## src/rtl/nap_ds_packet_arbiter.sv

```systemverilog
// Purpose: packet-atomic round-robin merge of NUM_CH data-streaming sources onto one NAP tx stream.
// Latency: input accept -> o_out_valid 1 cycle; one IDLE arbitration bubble between packets.
// Backpressure: 2-entry skid; owner ready comes only from registered skid state, never from i_out_ready.
// Optional per-channel packet counters are enabled by defining ACX_NAP_DS_ARB_PKT_CNT_EN.

`ifndef ACX_NAP_VERTICAL_DATA_WIDTH
`define ACX_NAP_VERTICAL_DATA_WIDTH 293
`endif
`ifndef ACX_NAP_DS_ADDR_WIDTH
`define ACX_NAP_DS_ADDR_WIDTH 4
`endif

module nap_ds_packet_arbiter #(
  parameter int NUM_CH     = 4,
  parameter int DATA_WIDTH = `ACX_NAP_VERTICAL_DATA_WIDTH,
  parameter int ADDR_WIDTH = `ACX_NAP_DS_ADDR_WIDTH,
  parameter int CNT_WIDTH  = 32
) (
  input  logic                         i_clk,
  input  logic                         i_reset,
  input  logic [NUM_CH-1:0]            i_in_valid,
  input  logic [NUM_CH-1:0]            i_in_sop,
  input  logic [NUM_CH-1:0]            i_in_eop,
  input  logic [NUM_CH*DATA_WIDTH-1:0] i_in_data,
  input  logic [NUM_CH*ADDR_WIDTH-1:0] i_in_addr,
  output logic [NUM_CH-1:0]            o_in_ready,
  output logic                         o_out_valid,
  output logic                         o_out_sop,
  output logic                         o_out_eop,
  output logic [DATA_WIDTH-1:0]        o_out_data,
  output logic [ADDR_WIDTH-1:0]        o_out_addr,
  input  logic                         i_out_ready,
  output logic [NUM_CH-1:0]            o_grant,
  output logic [NUM_CH*CNT_WIDTH-1:0]  o_pkt_count
);

  localparam int PTR_W = (NUM_CH > 1) ? $clog2(NUM_CH) : 1;
  localparam logic [PTR_W-1:0] LAST_CH = PTR_W'(NUM_CH - 1);

  typedef struct packed {
    logic                  sop;
    logic                  eop;
    logic [ADDR_WIDTH-1:0] addr;
    logic [DATA_WIDTH-1:0] data;
  } beat_t;

  typedef enum logic {
    IDLE   = 1'b0,
    LOCKED = 1'b1
  } state_t;

  state_t            state;
  state_t            state_nxt;
  logic [PTR_W-1:0]  rr_ptr;
  logic [PTR_W-1:0]  owner;
  logic [NUM_CH-1:0] grant;
  logic              win_found;
  logic [PTR_W-1:0]  win_idx;

  beat_t             skid_mem [2];
  beat_t             in_beat;
  beat_t             head;
  logic              wr_ptr;
  logic              rd_ptr;
  logic [1:0]        skid_cnt;
  logic              out_stall;

  logic              owner_rdy;
  logic              in_fire;
  logic              in_last;
  logic              out_fire;

  // Round-robin search: first channel offering a sop at or after rr_ptr, wrapping.
  always_comb begin
    win_found = 1'b0;
    win_idx   = '0;
    for (int i = 0; i < NUM_CH; i++) begin
      int               idx;
      logic [PTR_W-1:0] sel;
      idx = int'(rr_ptr) + i;
      if (idx >= NUM_CH) idx = idx - NUM_CH;
      sel = PTR_W'(idx);
      if (!win_found && i_in_valid[sel] && i_in_sop[sel]) begin
        win_found = 1'b1;
        win_idx   = sel;
      end
    end
  end

  // Beat presented by the current owner, plus the handshake qualifiers on it.
  always_comb begin
    in_beat.sop  = i_in_sop[owner];
    in_beat.eop  = i_in_eop[owner];
    in_beat.addr = i_in_addr[int'(owner)*ADDR_WIDTH +: ADDR_WIDTH];
    in_beat.data = i_in_data[int'(owner)*DATA_WIDTH +: DATA_WIDTH];
    // A stall seen last cycle with one entry held means the head is likely still stuck,
    // so hold off the source rather than depend on this cycle's i_out_ready.
    owner_rdy    = (state == LOCKED) &&
                   ((skid_cnt == 2'd0) || ((skid_cnt == 2'd1) && !out_stall));
    in_fire      = owner_rdy && i_in_valid[owner];
    in_last      = in_fire && i_in_eop[owner];
  end

  // FSM state register.
  always_ff @(posedge i_clk) begin
    if (i_reset) state <= IDLE;
    else         state <= state_nxt;
  end

  // FSM next state: lock on a winning sop, release once the owner's eop is accepted.
  always_comb begin
    state_nxt = state;
    case (state)
      IDLE:    if (win_found) state_nxt = LOCKED;
      LOCKED:  if (in_last)   state_nxt = IDLE;
      default: state_nxt = IDLE;
    endcase
  end

  // FSM outputs: only the owner ever sees ready, and only in LOCKED.
  always_comb begin
    o_in_ready        = '0;
    o_in_ready[owner] = owner_rdy;
  end

  // Grant, owner index and round-robin pointer bookkeeping.
  always_ff @(posedge i_clk) begin
    if (i_reset) begin
      grant  <= '0;
      owner  <= '0;
      rr_ptr <= '0;
    end else if ((state == IDLE) && win_found) begin
      grant  <= NUM_CH'(1) << win_idx;
      owner  <= win_idx;
    end else if (in_last) begin
      grant  <= '0;
      rr_ptr <= (owner == LAST_CH) ? '0 : owner + PTR_W'(1);
    end
  end

  assign o_grant = grant;

  // Two-entry skid queue; the head entry drives the output port directly.
  always_ff @(posedge i_clk) begin
    if (i_reset) begin
      skid_mem[0] <= '0;
      skid_mem[1] <= '0;
      wr_ptr      <= 1'b0;
      rd_ptr      <= 1'b0;
      skid_cnt    <= 2'd0;
      out_stall   <= 1'b0;
    end else begin
      if (in_fire) begin
        skid_mem[wr_ptr] <= in_beat;
        wr_ptr           <= ~wr_ptr;
      end
      if (out_fire) rd_ptr <= ~rd_ptr;
      case ({in_fire, out_fire})
        2'b10:   skid_cnt <= skid_cnt + 2'd1;
        2'b01:   skid_cnt <= skid_cnt - 2'd1;
        default: skid_cnt <= skid_cnt;
      endcase
      out_stall <= o_out_valid && !i_out_ready;
    end
  end

  // Output fields are forced to zero whenever nothing is offered.
  always_comb begin
    head        = skid_mem[rd_ptr];
    o_out_valid = (skid_cnt != 2'd0);
    out_fire    = o_out_valid && i_out_ready;
    o_out_sop   = o_out_valid && head.sop;
    o_out_eop   = o_out_valid && head.eop;
    o_out_data  = o_out_valid ? head.data : '0;
    o_out_addr  = o_out_valid ? head.addr : '0;
  end

`ifdef ACX_NAP_DS_ARB_PKT_CNT_EN
  for (genvar c = 0; c < NUM_CH; c++) begin : g_pkt_cnt
    logic [CNT_WIDTH-1:0] cnt;

    // Count packets whose eop beat was accepted from this channel; wraps naturally.
    always_ff @(posedge i_clk) begin
      if (i_reset)                                cnt <= '0;
      else if (in_last && (owner == PTR_W'(c)))   cnt <= cnt + CNT_WIDTH'(1);
    end

    assign o_pkt_count[c*CNT_WIDTH +: CNT_WIDTH] = cnt;
  end
`else
  assign o_pkt_count = '0;
`endif

endmodule

```

## config.mk

```make
export PLATFORM = asap7
export DESIGN_NAME = nap_ds_packet_arbiter
export DESIGN_NICKNAME = d
export VERILOG_FILES = /design/src/rtl/nap_ds_packet_arbiter.sv
export SDC_FILE = /design/constraint.sdc
export NUM_CORES = 1
export LEC_CHECK = 0
export BUFFER_PORTS_ARGS = -buffer_cell BUFx4_ASAP7_75t_R
export CORE_AREA = 1 1 55.7 55.9
export CORNER = TC
export CTS_CLUSTER_SIZE = 20
export DETAILED_ROUTE_END_ITERATION = 7
export DIE_AREA = 0 0 56.7 56.9
export GPL_TIMING_DRIVEN = 0
export PLACE_DENSITY_LB_ADDON = 0.1
export SYNTH_ARGS = -nofsm -noshare
export SYNTH_HDL_FRONTEND = slang
export SYNTH_SLANG_ARGS = --single-unit
```

## constraint.sdc

```tcl
# times in ps, capacitances in fF
create_clock -name i_clk -period 603 [get_ports i_clk]
set_input_delay 60.3 -clock i_clk [delete_from_list [all_inputs] [get_ports i_clk]]
set_output_delay 60.3 -clock i_clk [all_outputs]
set_load 1 [all_outputs]
```

==> impl_metrics.tcl, run 1 <==
set metrics [dict create \
    multi_input_area_sq_um 322 \
    ys_seq_area_share_pct 31.1 \
    vias_per_cell 7.60 \
    final.period_utilization_pct 77.6 \
    htree_levels 2 \
    cts_tree "done" \
    die_h_microns 56.9 \
    synthTopCellsByArea "DFFHQNx1 (31%), OA211x2 (12%), OAI21x1 (12%)" \
    hold_path_depth 4 \
    ys_types 32 \
    synthCells 4885 \
    start_kind "register" \
    cp_data_required_time_ps 543 \
    setup_viol 0 \
    syn_area_sq_um 575 \
    gr-usage-all-layers_pct 11.3 \
    start_util_pct 19.2 \
    dr_total_vias 55347 \
    r2r_slack_ps 195 \
    fmax_mhz 2140 \
    drt_iter0_markers 808 \
    cts_buffers 42 \
    placementRows 203 \
    ant_nets 0 \
    hold_path.class "primary input to register" \
    n_fill_cell 14304 \
    rsz0062_at_grt "no" \
    clock_path_buffers 3 \
    first_global_vias 49610 \
    startpoint "owner[0]" \
    crit_end "o_in_ready[2]" \
    port_buffers 1509 \
    cpMaxStageDelayCell "BUFx2" \
    place_area_sq_um 752 \
    avgSynthCellArea_sq_um 0.118 \
    yosys.area.top_type "DFFHQNx1" \
    dp_hpwl_microns 26400 \
    worstSkewPairLatency_ps 93 \
    cp.arrival_ps 408 \
    synth-seq-cells 613 \
    ir_drop_uv 2930 \
    firstDrtPassIters 4 \
    wirelength_microns 31700 \
    postCtsSetupBuffers 0 \
    clkSinkCount 613 \
    ios 1639 \
    core_sq_mm 0.00300 \
    utilization_pct 26.1 \
    wl_per_cell_microns 4.34 \
    final_cell_area_sq_um 782 \
    wl_m3_microns 13800 \
    dieWidth_microns 56.7 \
    antenna_cells 0 \
    worstSetupPathType "register to output port" \
    grt_max_degree 21 \
    area_growth_syn_to_layout_pct 36.1 \
    power.leakage_nw 820 \
    gp_congestion 0.598 \
    dp_cells 7132 \
    clk_pin_slew_worst_paths_ps 16 \
    r2r_cells 8 \
    crit_chain "BUFx3 -> BUFx2 -> BUFx2 -> BUFx2 -> AND3x1 -> BUFx4" \
    hold_slack_ps 22.1 \
    rr_endpoint "skid_mem[0][223]" \
    status "finished clean" \
    worst_pin_slew_ps 120 \
    synth_warnings 1 \
    r2r-start "owner[0]" \
    cp_max_fo 10 \
    drc 0 \
    grt_pass1_wl_microns 41000 \
    relSlewSlack_pct 62.4 \
    skew_ps 10.4 \
    finalCriticalPeriod_ps 468 \
    drv_slew 0 \
    stdcell_count 7285 \
    drt-m2-wl_microns 12200 \
    path_common_cell "BUFx2" \
    root_buffer "BUFx16f" \
    setup_tns_ps 0 \
    maxCapViolCount 0 \
    grt.overflow.total 0 \
    drive_gt1_share_pct 47.7 \
    slowest_delay_ps 63 \
    end_kind "output port" \
    dieArea_sq_mm 0.00323 \
    nNetsFinal 7844 \
    power.density_mw_per_mm2 5280 \
    hold_viol 0 \
    seqCellArea_sq_um 179 \
    synth_top_cell_area_share_pct 31.1 \
    wl_m4_microns 3300 \
]
[critical path, delay by kind of cell, from the launching register on]
family,cells,cell delay (ps)
buffers and inverters,5,215
flip-flops,1,50
AND/OR/NAND/NOR,1,33
[cell usage after synthesis]
| master | instances |
|---|---|
| AND2x2 | 11 |
| AND3x1 | 6 |
| AND4x1 | 2 |
| AND5x1 | 1 |
| AO211x2 | 2 |
| AO21x1 | 302 |
| AO22x1 | 1 |
| AO32x1 | 7 |
| AOI211x1 | 2 |
| AOI21x1 | 2 |
| BUFx2 | 523 |
| BUFx3 | 16 |
| BUFx4f | 13 |
| BUFx5 | 9 |
| BUFx6f | 35 |
| DFFHQNx1 | 613 |
| INVx1 | 610 |
| INVx2 | 1 |
| INVx3 | 1 |
| NAND2x1 | 608 |
| NOR2x1 | 5 |
| OA211x2 | 602 |
| OA21x2 | 2 |
| OAI21x1 | 600 |
| OAI22x1 | 299 |
| OR2x2 | 299 |
| OR3x1 | 305 |
| OR4x1 | 1 |
| OR5x1 | 1 |
| TIELOx1 | 1 |
| XNOR2x2 | 4 |
| XOR2x2 | 1 |
[per-stage QoR]
stage / power [W] / setup WS (ps)
after floorplan: 0.00224 / 293
after global placement: 0.00283 / 183
after detailed placement: 0.00283 / 181
after CTS: 0.00417 / 93.3
after global routing: 0.00426 / 91.3
final: 0.00413 / 135
[cells in the final DEF, fill, tap and decap left out, drive strengths merged, types with 6 or more instances in the layout]
cell type,count
AO21,302
AND3,6
AO32,7
TIELO,128
BUF,2247
AND2,11
INV,620
OA211,602
DFFHQN,613
NAND2,608
OR3,305
OAI21,600
OAI22,299
OR2,299
[cell families after synthesis]
group                  synth area share [%]
AND/OR/NAND/NOR                        18.9
buffers and inverters                  12.9
flip-flops                             31.1
other                               0.00761
AO/OA/AOI/OAI                          37.0
XOR/XNOR                              0.140
[flip-flops by register name, summed over array words and instances, names as in the netlist, named ones only]
name	flops
wr_ptr	1
out_stall	1
state	1
rd_ptr	1
o_grant	4
skid_mem	598
owner	2
rr_ptr	2
skid_cnt	2
[cell type report]
cell class | instances | share of cell area [%]
Inverter | 612 | 3.43
Tie cell | 128 | 0.716
Tap cell | 611 | 2.28
Multi-Input combinational cell | 3063 | 41.1
Clock inverter | 11 | 0.222
Buffer | 596 | 6.04
Timing Repair Buffer | 1585 | 20.4
Sequential cell | 613 | 22.9
Clock buffer | 66 | 2.91
[report_power, final]
| group | internal (W) | total, W | switching (W) |
|---|---|---|---|
| registers | 0.00133 | 0.00138 | 0.0000544 |
| clock network | 0.000849 | 0.00135 | 0.000503 |
| logic | 0.000636 | 0.00140 | 0.000760 |
| total | 0.00281 | 0.00413 | 0.00132 |
[metal layers]
layer	track usage, %	part of all wire, %	vias up
M3	21.2	44	3610
M4	5.33	10	1135
M1	-	-	19923
M5	4.79	7.6	10
M6	0.0398	0.035	4
M7	0	0.0063	-
M2	24.2	38	30665
[timing repair]
| action | 4_1_cts | 5_1_grt |
|---|---|---|
| hold endpoints to repair | 132 | 0 |
| resized for setup | 0 | 0 |
| hold buffers | 76 | 0 |
[worst min-delay path by stage]
stage	start	to	slack (ps)
detailed placement	skid_mem[0][287]	skid_mem[0][287]	54
CTS	i_in_data[274]	skid_mem[1][274]	0.2
finish	i_in_data[267]	skid_mem[1][267]	22
global placement	skid_mem[0][285]	skid_mem[0][285]	54
global route	i_in_data[270]	skid_mem[0][270]	11
floorplan	skid_mem[0][297]	skid_mem[0][297]	53
No activity file was read; power rests on OpenSTA's default activity.
==> inputs of run 2 (changes only) <==
Settings changed: CORE_AREA 1 1 55.7 55.9 to 1 1 55.6 55.8, DIE_AREA 0 0 56.7 56.9 to 0 0 56.6 56.8.
Clock period 603 ps to 400 ps, I/O delays scaled along.
==> run 2 against run 1 <==
Net effect:
- via count up 6.6%
- wire length up 4.4%
- clock skew down 1.9 ps
- die area down 0.35%
- worst hold slack worse by 3.5 ps
- critical path depth down 1
- critical path type unchanged
- critical endpoint is now o_out_data[8]
- highest routed layer is now M6
==> impl_metrics.tcl, run 2 (synthesis results as in run 1) <==
set metrics [dict create \
    status "finished clean" \
    maxCapViolCount 0 \
    grt.overflow.total 0 \
    fmax_mhz 2550 \
    dieArea_sq_mm 0.00321 \
    setup_tns_ps 0 \
    cp.arrival_ps 351 \
    start_kind "register" \
    setup_viol 0 \
    hold_path.class "primary input to register" \
    dp_hpwl_microns 27400 \
    final_common_cell "BUFx4" \
    core_sq_mm 0.00297 \
    ant_nets 0 \
    worst_pin_slew_ps 141 \
    antenna_cells 0 \
    first_global_vias 53417 \
    wl_per_cell_microns 4.12 \
    port_buffers 1509 \
    relSlewSlack_pct 55.9 \
    dr_total_vias 58979 \
    start_util_pct 19.3 \
    drive_gt1_share_pct 52.9 \
    clock_path_buffers 3 \
    cpMaxStageDelayCell "DFFHQNx1" \
    worstSetupPathType "register to output port" \
    n_fill_cell 14726 \
    ios 1639 \
    critPathTopFamily "buffers and inverters" \
    gr-usage-all-layers_pct 11.8 \
    hold_slack_ps 18.6 \
    cp_max_fo 13 \
    largest_reg_flops 598 \
    finalCriticalPeriod_ps 391 \
    cp_num_buf_inv 3 \
    area_growth_syn_to_layout_pct 47.3 \
    ir_drop_uv 3960 \
    power.density_mw_per_mm2 7740 \
    root_buffer "BUFx16f" \
    worstSkewPairLatency_ps 91 \
    gp_congestion 0.603 \
    clk_pin_slew_worst_paths_ps 16 \
    cp_data_required_time_ps 360 \
    dieWidth_microns 56.6 \
    final.period_utilization_pct 97.8 \
    top_register "skid_mem" \
    rsz0062_at_grt "yes" \
    firstDrtPassIters 5 \
    end_kind "output port" \
    die_h_microns 56.8 \
    cts_buffers 42 \
    hold_viol 0 \
    power.leakage_nw 908 \
    drv_slew 0 \
    grt_max_degree 21 \
    skew_ps 8.45 \
    cts_tree "done" \
    clkSinkCount 613 \
    crit_chain "NAND2x2 -> BUFx5 -> BUFx6f -> OA211x2 -> BUFx4" \
    mostFrequentLayoutCells "BUFx4 (1482), BUFx2 (1201), DFFHQNx1 (612)" \
    htree_levels 2 \
    nNetsFinal 8582 \
    wirelength_microns 33000 \
    drc 0 \
    placementRows 202 \
    grt_pass1_wl_microns 42900 \
    drt_iter0_markers 952 \
    slowest_delay_ps 63 \
    vias_per_cell 7.35 \
]
-- run 2: power by group --
group / total, W / internal, W / switching (W)
combinational: 0.00247 / 0.00123 / 0.00124
clock: 0.00201 / 0.00125 / 0.000758
sequential: 0.00208 / 0.00200 / 0.0000814
total: 0.00655 / 0.00448 / 0.00208
-- run 2: worst paths after layout --
check	start	cells after the start	slack, ps	endpoint
max reg2reg	skid_cnt[0]	10	15	skid_mem[0][125]
max	skid_cnt[1]	5	9	o_out_data[8]
min	i_in_data[293]	5	19	skid_mem[1][0]
min reg2reg	skid_mem[0][241]	1	54	skid_mem[0][241]
-- run 2: worst reg2reg max path, stage by stage, from the launching register on --
cell and delay (ps):
DFFHQNx2 63, BUFx3 27, NOR2x1 12, OR3x1 33, OR3x2 38, BUFx3 25
OAI21x1 17, BUFx3 37, BUFx4f 39, BUFx4f 63, OAI22x1 21
-- run 2: repair_timing --
action / CTS / global route
hold buffers: 782 / 0
cloned: 7 / 12
setup buffers: 5 / 12
pin swaps: 3 / 13
endpoints found under the hold margin: 592 / 0
gates resized for setup: 232 / 119
endpoints found under the setup margin: 534 / 337
-- run 2: final cells by class --
class	count	area, sq um	area share, %
Buffer	592	55.3	6.53
Clock buffer	66	22.3	2.63
Clock inverter	10	1.65	0.195
Inverter	612	26.9	3.17
Multi-Input combinational cell	3063	322	38.0
Sequential cell	613	179	21.1
Tap cell	608	17.7	2.09
Tie cell	128	5.60	0.661
Timing Repair Buffer	2327	216	25.6
-- run 2: per-stage QoR --
step	utilization [%]	setup WS, ps	power, W	cell area [sq um]	std cells
2_1_floorplan	-	90.3	0.00338	580	5012
3_3_place_gp	25.3	-25.7	0.00426	752	7129
3_5_place_dp	25.3	-26.3	0.00426	752	7129
4_1_cts	28.3	-14.7	0.00655	841	7996
5_1_grt	28.5	-13.7	0.00676	846	8019
6_report	28.5	8.61	0.00655	846	8019
-- run 2: layer usage --
layer	global-route usage [%]	up-vias	routed length, microns
M3	21.9	3720	14200
M6	0.00570	0	1
M4	5.51	1127	3460
M5	5.05	8	2500
M7	0	-	0
M2	25.5	32726	12800
M1	-	21398	-
==> inputs of run 3 (changes only) <==
Settings changed: CORE_AREA 1 1 55.6 55.8 to 1.2 1.2 54.2 54.4, DIE_AREA 0 0 56.6 56.8 to 0 0 55.4 55.6.
Clock period 400 ps to 350 ps, I/O delays scaled along.
==> run 3 against run 2 <==
Net effect:
- the flow now finishes with violations (negative setup slack)
- die area is 4.2% lower
- combinational power is 17% higher
- flip-flop and latch count stayed put
- worst setup slack worse by 42 ps
- clock skew is 0.57 ps lower
- power is 15% higher
- via count is 3.9% higher
- critical path depth is 4 higher
==> impl_metrics.tcl, run 3 (synthesis results as in run 1) <==
set metrics [dict create \
    status "complete, but fails checks" \
    violations "negative setup slack" \
    skew_ps 7.88 \
    largest_reg_flops 598 \
    core_sq_mm 0.00280 \
    multi_input_area_sq_um 322 \
    antenna_cells 0 \
    clkSinkCount 613 \
    dieArea_sq_mm 0.00308 \
    startpoint "skid_cnt[0]" \
    utilization_pct 31.6 \
    seqCellArea_sq_um 179 \
    wl_per_cell_microns 3.96 \
    setup_ws_ps -33.1 \
    setup_viol 750 \
    firstDrtPassIters 5 \
    ios 1639 \
    grt.overflow.total 0 \
    m2_usage_pct 26.7 \
    drive_gt1_share_pct 55.9 \
    ir_drop_uv 4410 \
    busiest_layer "M2" \
    root_buffer "BUFx16f" \
    relSlewSlack_pct 55.0 \
    r2r-start "skid_cnt[0]" \
    vias_per_cell 7.21 \
    power.leakage_nw 953 \
    worstSkewPairLatency_ps 91 \
    dieWidth_microns 55.4 \
    grtUsagem3_pct 23.4 \
    setup_tns_ps -10386 \
    finalCriticalPeriod_ps 383 \
    fmax_mhz 2610 \
    grt_pass1_wl_microns 43900 \
    dr_total_vias 61301 \
    end_kind "register" \
    mostFrequentLayoutCells "BUFx2 (1702), BUFx4 (1482), DFFHQNx1 (612)" \
    top_register "skid_mem" \
    nNetsFinal 9082 \
    area_growth_syn_to_layout_pct 54.0 \
    dp_hpwl_microns 27700 \
    hold_path.class "primary input to register" \
    drt_iter0_markers 883 \
    rsz0062_at_grt "yes" \
    n_fill_cell 14162 \
    cts_buffers 41 \
    gr-usage-all-layers_pct 12.5 \
    start_util_pct 20.5 \
    drc 0 \
    worst_pin_slew_ps 144 \
    cp_max_fo 12 \
    cts_tree "done" \
    htree_levels 2 \
    final.period_utilization_pct 109 \
    clock_path_buffers 3 \
    placementRows 196 \
    die_h_microns 55.6 \
    drv_slew 0 \
    min_from "i_in_data[976]" \
    maxCapViolCount 0 \
    port_buffers 1509 \
    grt_max_degree 21 \
    final_common_cell "BUFx2" \
    gp_congestion 0.605 \
    use_m4_pct 5.52 \
    start_kind "register" \
    wirelength_microns 33700 \
    first_global_vias 55555 \
    hold_slack_ps 15.1 \
    cp_data_required_time_ps 425 \
    cp.arrival_ps 458 \
    clk_pin_slew_worst_paths_ps 17 \
    hold_viol 0 \
    worstSetupPathType "register to register" \
    ant_nets 0 \
    power.density_mw_per_mm2 8530 \
]
-- run 3: through the flow --
step / area, sq um / total power [W] / instances / setup slack (ps)
2_1_floorplan: 580 / 0.00386 / 5012 / 40.3
3_3_place_gp: 751 / 0.00486 / 7111 / -55.4
3_5_place_dp: 751 / 0.00486 / 7111 / -55.5
4_1_cts: 879 / 0.00754 / 8482 / -45.2
5_1_grt: 885 / 0.00777 / 8500 / -44.9
6_report: 885 / 0.00754 / 8500 / -33.1
-- run 3: cell type report --
class	count	area share (%)
sequential	613	20.2
multi-input combinational	3063	36.4
inverter	612	3.03
tie	128	0.633
buffer	594	6.50
clock inverter	9	0.130
timing repair buffer	2826	28.7
tap	590	1.94
clock buffer	65	2.51
-- run 3: path summary, 6_finish.rpt --
kind / to / slack (ps) / cells after the start
worst max-delay path: skid_mem[0][61] / -33 / 9
worst min-delay path: skid_mem[1][97] / 15 / 5
worst max register to register: skid_mem[0][61] / -33 / 9
worst min register to register: skid_mem[0][168] / 54 / 1
-- run 3: worst max-delay path, stage by stage (launching register included) --
cell and delay (ps):
DFFHQNx2 63, BUFx3 27, NOR2x1 10, OR3x1 32, OR3x2 43, OR3x1 39
BUFx6f 26, BUFx6f 26, BUFx6f 44, OAI22x1 17
-- run 3: where the power goes --
| group | total, W | switching, W | internal [W] |
|---|---|---|---|
| combinational | 0.00289 | 0.00143 | 0.00146 |
| sequential | 0.00238 | 0.0000931 | 0.00228 |
| clock | 0.00228 | 0.000856 | 0.00142 |
-- run 3: layer usage --
metal,up-vias,routed length (microns)
M7,-,0
M4,1052,3540
M1,22397,-
M2,33932,12700
M3,3902,14600
M5,12,2770
M6,6,46
-- run 3: repair_timing --
action	CTS	global route
pin swaps	14	21
hold buffers	1279	0
gates cloned	11	7
resized for setup	285	112
endpoints found under the hold margin	601	0
setup buffers	9	11
endpoints found under the setup margin	876	902
